**src/rtl/mem_access_if.sv**
```systemverilog
// Bus bundle between the pipeline MEM stage, the ram block and serial status for mem_access.
// Shared RAM op/enable encodings are defined here so both sides agree on them.
`ifndef RAM_OP_RD
`define RAM_OP_RD 1'b0
`endif
`ifndef RAM_OP_WR
`define RAM_OP_WR 1'b1
`endif
`ifndef RAM_ENABLE
`define RAM_ENABLE 1'b1
`endif

interface mem_access_if;
  logic        req_rd;
  logic        req_wr;
  logic [17:0] req_addr;
  logic [15:0] req_data;
  logic [17:0] ram_addr;
  logic [15:0] ram_wdata;
  logic        ram_op;
  logic        ram_en;
  logic [15:0] ram_rdata;
  logic        ram_pause;
  logic        tsre;
  logic        tbre;
  logic        data_ready;
  logic [15:0] rd_data;
  logic        rd_valid;
  logic        stall;
  logic        timeout;

  modport master (
    output req_rd, req_wr, req_addr, req_data, ram_rdata, ram_pause, tsre, tbre, data_ready,
    input  ram_addr, ram_wdata, ram_op, ram_en, rd_data, rd_valid, stall, timeout
  );

  modport slave (
    input  req_rd, req_wr, req_addr, req_data, ram_rdata, ram_pause, tsre, tbre, data_ready,
    output ram_addr, ram_wdata, ram_op, ram_en, rd_data, rd_valid, stall, timeout
  );
endinterface

```
**src/rtl/mem_access.sv**
```systemverilog
// MEM-stage load/store sequencer: one-cycle ram access per request, optional serial-port wait.
// Optional feature macro: MEM_SERIAL_WAIT_EN (SWAIT state, wait counter, timeout for 18'hBF00).
`ifndef RAM_OP_RD
`define RAM_OP_RD 1'b0
`endif
`ifndef RAM_OP_WR
`define RAM_OP_WR 1'b1
`endif
`ifndef RAM_ENABLE
`define RAM_ENABLE 1'b1
`endif

module mem_access #(
  parameter logic [15:0] WAIT_LIMIT = 16'd50000
) (
  input  logic         clk_50MHz,
  input  logic         rst,
  mem_access_if.slave  bus
);
  typedef enum logic [1:0] {IDLE, ACCESS, SWAIT, DONE} state_t;

  state_t      r_state;
  state_t      w_next;
  logic [17:0] r_addr;
  logic [15:0] r_wdata;
  logic        r_op;
  logic        r_en;
  logic [15:0] r_rd_data;
  logic        r_rd_valid;
  logic        w_accept;
  logic        w_req_op;
  logic        w_wait_expired;

`ifdef MEM_SERIAL_WAIT_EN
  localparam logic [17:0] SERIAL_ADDR = 18'hBF00;
  logic [15:0] r_wait_cnt;
  logic        r_timeout;
  logic        w_serial_ok;
`endif

  always_comb begin
    w_next         = r_state;
    w_accept       = 1'b0;
    w_wait_expired = 1'b0;
    w_req_op       = bus.req_wr ? `RAM_OP_WR : `RAM_OP_RD;
`ifdef MEM_SERIAL_WAIT_EN
    w_serial_ok    = (r_op == `RAM_OP_RD) ? bus.data_ready : (bus.tsre && bus.tbre);
`endif
    case (r_state)
      IDLE: begin
        if (bus.req_rd || bus.req_wr) begin
          w_accept = 1'b1;
          w_next   = ACCESS;
`ifdef MEM_SERIAL_WAIT_EN
          if (bus.req_addr == SERIAL_ADDR) w_next = SWAIT;
`endif
        end
      end
      ACCESS: w_next = DONE;
`ifdef MEM_SERIAL_WAIT_EN
      SWAIT: begin
        if (w_serial_ok) begin
          w_next = ACCESS;
        end else if (r_wait_cnt == WAIT_LIMIT - 16'd1) begin
          w_next         = DONE;
          w_wait_expired = 1'b1;
        end
      end
`endif
      DONE:    w_next = IDLE;
      default: w_next = IDLE;
    endcase
  end

  // ram_en and rd_valid are registered from the next state so they track ACCESS/DONE exactly.
  always_ff @(posedge clk_50MHz or negedge rst) begin
    if (!rst) begin
      r_state    <= IDLE;
      r_addr     <= '0;
      r_wdata    <= '0;
      r_op       <= `RAM_OP_RD;
      r_en       <= ~`RAM_ENABLE;
      r_rd_data  <= '0;
      r_rd_valid <= 1'b0;
    end else begin
      r_state    <= w_next;
      r_en       <= (w_next == ACCESS) ? `RAM_ENABLE : ~`RAM_ENABLE;
      r_rd_valid <= (w_next == DONE) && (r_op == `RAM_OP_RD);
      if (w_accept) begin
        r_addr  <= bus.req_addr;
        r_wdata <= bus.req_data;
        r_op    <= w_req_op;
      end
      if (r_state == ACCESS && r_op == `RAM_OP_RD) r_rd_data <= bus.ram_rdata;
      else if (w_wait_expired)                     r_rd_data <= '0;
    end
  end

`ifdef MEM_SERIAL_WAIT_EN
  always_ff @(posedge clk_50MHz or negedge rst) begin
    if (!rst) begin
      r_wait_cnt <= '0;
      r_timeout  <= 1'b0;
    end else if (w_accept) begin
      r_wait_cnt <= '0;
      r_timeout  <= 1'b0;
    end else if (r_state == SWAIT) begin
      r_wait_cnt <= r_wait_cnt + 16'd1;
      if (w_wait_expired) r_timeout <= 1'b1;
    end
  end

  assign bus.timeout = r_timeout;
`else
  logic w_unused_serial;
  assign w_unused_serial = ^{WAIT_LIMIT, bus.tsre, bus.tbre, bus.data_ready};
  assign bus.timeout     = 1'b0;
`endif

  assign bus.ram_addr  = r_addr;
  assign bus.ram_wdata = r_wdata;
  assign bus.ram_op    = r_op;
  assign bus.ram_en    = r_en;
  assign bus.rd_data   = r_rd_data;
  assign bus.rd_valid  = r_rd_valid;
  // DONE releases the pipeline; ram_pause only matters while the access is on the bus.
  assign bus.stall = (r_state == IDLE) ? (bus.req_rd | bus.req_wr)
                                       : ((r_state != DONE) | ((r_state == ACCESS) & bus.ram_pause));
endmodule

```
**src/flat_wrapper.sv**
```systemverilog
// flat-port wrapper written by rule: the top's interface ports become plain ports
module mem_access_flat 
#(
  parameter logic [15:0] WAIT_LIMIT = 16'd50000
)
  (clk_50MHz, rst, bus_req_rd, bus_req_wr, bus_req_addr, bus_req_data, bus_ram_rdata, bus_ram_pause, bus_tsre, bus_tbre, bus_data_ready, bus_ram_addr, bus_ram_wdata, bus_ram_op, bus_ram_en, bus_rd_data, bus_rd_valid, bus_stall, bus_timeout);
  mem_access_if bus_i ();
  input  logic clk_50MHz;
  input  logic rst;
  input wire logic [$bits(bus_i.req_rd)-1:0] bus_req_rd;
  input wire logic [$bits(bus_i.req_wr)-1:0] bus_req_wr;
  input wire logic [$bits(bus_i.req_addr)-1:0] bus_req_addr;
  input wire logic [$bits(bus_i.req_data)-1:0] bus_req_data;
  input wire logic [$bits(bus_i.ram_rdata)-1:0] bus_ram_rdata;
  input wire logic [$bits(bus_i.ram_pause)-1:0] bus_ram_pause;
  input wire logic [$bits(bus_i.tsre)-1:0] bus_tsre;
  input wire logic [$bits(bus_i.tbre)-1:0] bus_tbre;
  input wire logic [$bits(bus_i.data_ready)-1:0] bus_data_ready;
  output wire logic [$bits(bus_i.ram_addr)-1:0] bus_ram_addr;
  output wire logic [$bits(bus_i.ram_wdata)-1:0] bus_ram_wdata;
  output wire logic [$bits(bus_i.ram_op)-1:0] bus_ram_op;
  output wire logic [$bits(bus_i.ram_en)-1:0] bus_ram_en;
  output wire logic [$bits(bus_i.rd_data)-1:0] bus_rd_data;
  output wire logic [$bits(bus_i.rd_valid)-1:0] bus_rd_valid;
  output wire logic [$bits(bus_i.stall)-1:0] bus_stall;
  output wire logic [$bits(bus_i.timeout)-1:0] bus_timeout;
  assign bus_i.req_rd = bus_req_rd;
  assign bus_i.req_wr = bus_req_wr;
  assign bus_i.req_addr = bus_req_addr;
  assign bus_i.req_data = bus_req_data;
  assign bus_i.ram_rdata = bus_ram_rdata;
  assign bus_i.ram_pause = bus_ram_pause;
  assign bus_i.tsre = bus_tsre;
  assign bus_i.tbre = bus_tbre;
  assign bus_i.data_ready = bus_data_ready;
  assign bus_ram_addr = bus_i.ram_addr;
  assign bus_ram_wdata = bus_i.ram_wdata;
  assign bus_ram_op = bus_i.ram_op;
  assign bus_ram_en = bus_i.ram_en;
  assign bus_rd_data = bus_i.rd_data;
  assign bus_rd_valid = bus_i.rd_valid;
  assign bus_stall = bus_i.stall;
  assign bus_timeout = bus_i.timeout;
  mem_access #(.WAIT_LIMIT(WAIT_LIMIT)) u_core (.clk_50MHz(clk_50MHz), .rst(rst), .bus(bus_i));
endmodule
```
**config.mk**
```make
export PLATFORM = asap7
export DESIGN_NAME = mem_access_flat
export DESIGN_NICKNAME = d
export VERILOG_FILES = /design/src/rtl/mem_access_if.sv /design/src/rtl/mem_access.sv /design/src/flat_wrapper.sv
export SDC_FILE = /design/constraint.sdc
export NUM_CORES = 1
export LEC_CHECK = 0
export BUFFER_PORTS_ARGS = -buffer_cell BUFx2_ASAP7_75t_R
export CORE_MARGIN = 1.2
export CORE_UTILIZATION = 53
export CORNER = TC
export DETAILED_ROUTE_END_ITERATION = 7
export GPL_TIMING_DRIVEN = 0
export PLACE_DENSITY = 0.92
export SLEW_MARGIN = 20
export SYNTH_ARGS = -nofsm -noshare
export SYNTH_HDL_FRONTEND = slang
export SYNTH_SLANG_ARGS = --single-unit
```
**constraint.sdc**
```tcl
# times in ps, capacitances in fF
create_clock -name clk_50MHz -period 440 [get_ports clk_50MHz]
set_clock_uncertainty 5 [all_clocks]
set_input_delay 88 -clock clk_50MHz [delete_from_list [all_inputs] [get_ports clk_50MHz]]
set_output_delay 88 -clock clk_50MHz [all_outputs]
set_load 1 [all_outputs]
```
======== Word level (Yosys, flattened, before mapping) ========
Index checks and enable logic that the tools add are counted.
storage, ports and cells
  bits in registers ....................... 55
  bits of input ports ..................... 58
  output and inout bits ................... 55
  logic and storage cells ................. 27
operators by class
  eq/ne operators ......................... 4
  muxes and demuxes ....................... 8
  bitwise logic cells ..................... 4
  reductions and logical operators ........ 4
operator list
  kind                  count
  $mux W16              1
  $mux W1               5
  $eq A2 B1 Y1 const B  2
  $pmux W2 S2           1
  $eq A2 B2 Y1 const B  1
  $logic_and A1 B1 Y1   2
  $logic_not A2 Y1      1
  $mux W2               1
  $ne A2 B2 Y1 const B  1
  $or A1 B1 Y1          2
  $and A1 B1 Y1         1
  $logic_or A1 B1 Y1    1
  $not A1 Y1            1

======== Longest topological paths before layout ========
  depth in word-level cells ............... 5
  mapped depth ............................ 5
  gate-level depth less buffers ........... 3

======== Least setup slack after synthesis ========
OpenSTA, ideal clock, no wires.
  path type ............................... in2out
  from .................................... input port bus_req_wr
  to ...................................... output port bus_stall
  arrival time ............................ 155.3 ps
  required time ........................... 347.0 ps
  setup slack ............................. 191.7 ps
  cell stages on the path ................. 3
  path buffers ............................ 0
  cell sequence ........................... OR2x2 -> OA21x2 -> AO21x1
on the way
  word-level cells in the longest chain between the ends .. 2
RTL lines
  item                line                text
  start: declaration  flat_wrapper.sv:11  input wire logic [$bits(bus_i.req_wr)-1:0] bus_req_wr;
  $or A1 B1 Y1        mem_access.sv:127   assign bus.stall = (r_state == IDLE) ? (bus.req_rd | bus.req_wr)
  $mux W1             mem_access.sv:127
  end: declaration    flat_wrapper.sv:25  output wire logic [$bits(bus_i.stall)-1:0] bus_stall;
Every way passes these cells.

======== Worst setup path after layout ========
  from .................................... register u_core.r_state[0]
  to ...................................... output port bus_stall
on the way
  word-level cells in the longest chain between the ends .. 4
  elaborated cells between the ends (all ways) .. 6
  those cells by class .................... 2 x eq/ne; 1 x mux; 2 x bitwise; 1 x reduce/logical
RTL lines
  item                      line               text
  start: declaration        mem_access.sv:22   state_t r_state;
  start signal: assignment  mem_access.sv:86   r_state <= w_next;
  $eq A2 B1 Y1              mem_access.sv:128  : ((r_state != DONE) | ((r_state == ACCESS) & bus.ram_pause));
  $and A1 B1 Y1             mem_access.sv:128
  $or A1 B1 Y1              mem_access.sv:128
  $mux W1 (*)               mem_access.sv:127
Every way passes the cells marked *; elsewhere a longest branch is shown, timed or not.

==> results.md <==
* Worst setup path class: register to output port
* Initial Util at 55.6%
* Largest net degree at the start of global routing at 56
* Seq cells post-synth at 55
* Fin Setup TNS at 0 ps
* Mapped Area at 35.2 µm²
* Routed via count at 2,623
* Max_cap viols at 0
* Max Slew Vio Count at 0
* Maximum vdd ir drop at 3.34 mV
* WP buf/inv at 2
* Commonest non-fill, non-tap cells in the layout: 119 x BUFx2, 59 x INVx1, 55 x DFFASRHQNx1, 55 x TIEHIx1, 41 x AO21x1
* Gr usage total at 7.94%
* Cells along the critical path: INVx1, OA21x2, AO21x1, BUFx2
* Startpoint types: register
* Post-CTS Hold Fix Bufs at 0
* Clock buffer count from CTS at 5
* Worst skew pair latency at 58 ps
* RSZ-0062 raised after global routing: false
* Worst Path Arrival at 258 ps
* Leakage at 31.3 nW
* DR WL M4 at 113 µm
* Core area at 63.4 µm²
* CTS Root Buffer Type: BUFx2
* Status: finished, final reports clean
* Vias in the first global route at 2,511
* Delay of the slowest critical-path stage at 85 ps
* Critical Path RT at 347 ps
* M3 wire len at 316 µm
* Part of the cycle the worst path needs at 79.8%
* Share of layout cells above drive strength 1 at 35.4%
* Finish-stage setup viols at 0
* Crit path capture type: output port
* Crit Reg-Reg Endpoint: u_core.bus.ram_wdata[14]
* Most common cell after layout, fill and taps aside: BUFx2
* Slowest-stage cell, CP: DFFASRHQNx1
* Nets at 467
* Final instance area at 48.6 µm²
* Non-filler cells in the finished layout at 468
* H-tree depth at 2
* R2R Path Start: u_core.r_state[0]
* # rows at 29
* Synthesized area per cell at 0.147 µm²
* I/O Buffers at 107
* Antenna Cells at 0
* Max layer used: M5
* Die width at 10.6 µm
* Type of the worst min-delay path: primary input to async pin
* Placed inst area at 47.1 µm²
* CTS sink count at 55
* Relative slew slack at 77.6%
* Final Hold Viols at 0
* Crit path time final at 351 ps
* FF-to-FF path depth at 5
* Worst-path clk slew at 48 ps
* CTS tree: done
* Gr ovfl total at 0
* Post-synthesis cell type count at 22
* YS warnings at 1
* Postcts setup bufs at 0
* DRT Wirelength at 728 µm
* Fmax at 2850 MHz
* Critical Path Start: u_core.r_state[0]
* Clock buffer depth at 2
* Seq/Total Area, Yosys at 59.2%
* DR iter-0 viols at 107
* Gate Count Post-Synth at 239
* Via density at 5.60
* Antenna Nets Post-Route at 0
* Die Ht at 10.6 µm
* Worst Setup Slack, final at 88.9 ps
* Worst slew pin tran at 71.8 ps
* Die area at 111 µm²
* First-pass DRT Iterations at 4
* R2R setup slack at 193 ps
* First-pass GRT wire length at 1.15 mm
* PwrDens at 15,000 mW/mm²
* Design Power at 731 µW
* I/O pin cnt at 113
* Crit-path max FO at 9
* Pre-CTS setup slack at 150 ps
* Layout area overhead at 37.8%
* # DRC at 0
* Cell Count Post-Placement at 458
* Routability cong. at 0.554
* CP Depth at 4
* Wirelength per Cell at 1.56 µm
* Detailed placer's ending HPWL at 586 µm
* WL M2 at 252 µm
* Worst setup endpoint: bus_stall
* Crit path max-delay family: flip-flops
* Post-CTS sizing at 0
-- cells in the mapped netlist (all sizes together) --
master | instances | area [µm²]
AND2 | 1 | 0.0875
AND3 | 1 | 0.0875
AND4 | 16 | 1.63
AO21 | 48 | 4.30
AO32 | 1 | 0.117
AOI21 | 1 | 0.117
BUF | 14 | 1.74
DFFASRHQN | 55 | 20.8
INV | 60 | 2.65
NAND2 | 2 | 0.175
NOR2 | 32 | 2.80
OA21 | 3 | 0.306
OA211 | 1 | 0.117
OR2 | 1 | 0.0875
OR3 | 1 | 0.0875
TIEHI | 1 | 0.0437
TIELO | 1 | 0.0437
-- where the power goes --
| group | internal [mW] | switching, mW |
|---|---|---|
| Sequential | 0.248 | 0.0457 |
| Combinational | 0.193 | 0.170 |
| Clock | 0.0298 | 0.0446 |
-- worst register-to-register path: cells and delay by family (launching register included) --
kind / cells / stage delay (ps)
AOI/OAI and AO/OA: 2 / 75
buffers and inverters: 2 / 49
DFF: 1 / 85
and+or+nand+nor: 1 / 17
-- how the worst min path moves through the flow --
stage                                startpoint                       end  cells after the start
after global routing                        rst  u_core.bus.ram_wdata[15]                      1
after CTS                      bus_req_addr[10]   u_core.bus.ram_addr[10]                      2
after detailed placement  u_core.bus.rd_data[5]     u_core.bus.rd_data[5]                      1
after floorplan           u_core.bus.rd_data[5]     u_core.bus.rd_data[5]                      1
final                                       rst  u_core.bus.ram_wdata[15]                      1
after global placement    u_core.bus.rd_data[5]     u_core.bus.rd_data[5]                      1
-- metrics by stage --
step                utilization, %  hold WS (ps)
floorplan                        -          51.2
global placement              74.3          54.5
detailed placement            74.3          54.2
CTS                           75.5          33.9
global route                  76.6          6.77
finish                        76.6          11.5
-- layout make-up --
class | instances | area [µm²]
flip-flops and latches | 55 | 20.8
fillers | 343 | 14.9
multi-input cells | 108 | 9.91
repair buffers | 109 | 8.44
inverters | 60 | 2.65
tie cells | 56 | 2.45
plain buffers | 14 | 1.74
well taps | 58 | 1.69
clock buffers | 7 | 0.744
clock inverters | 1 | 0.0729
-- cell families after synthesis --
group | Yosys count | synth area share, %
buffers and inverters | 74 | 12.5
other | 2 | 0.248
AO/OA/AOI/OAI | 54 | 14.1
AND/OR/NAND/NOR | 54 | 14.1
flip-flops | 55 | 59.2
-- layer usage --
metal	GRT usage, %	vias up
M1	-	1015
M2	16.9	1346
M3	14.3	214
M4	4.76	48
M5	3.54	0
M6	0	0
M7	0	-
-- sequential cells by signal, indices dropped and copies added (netlist names) --
register and flops:
u_core.r_state 2, u_core.bus.rd_valid 1, u_core.bus.ram_wdata 16, u_core.bus.ram_op 1
u_core.bus.rd_data 16, u_core.bus.ram_addr 18, u_core.bus.ram_en 1
(Power assumes the default switching activity.)
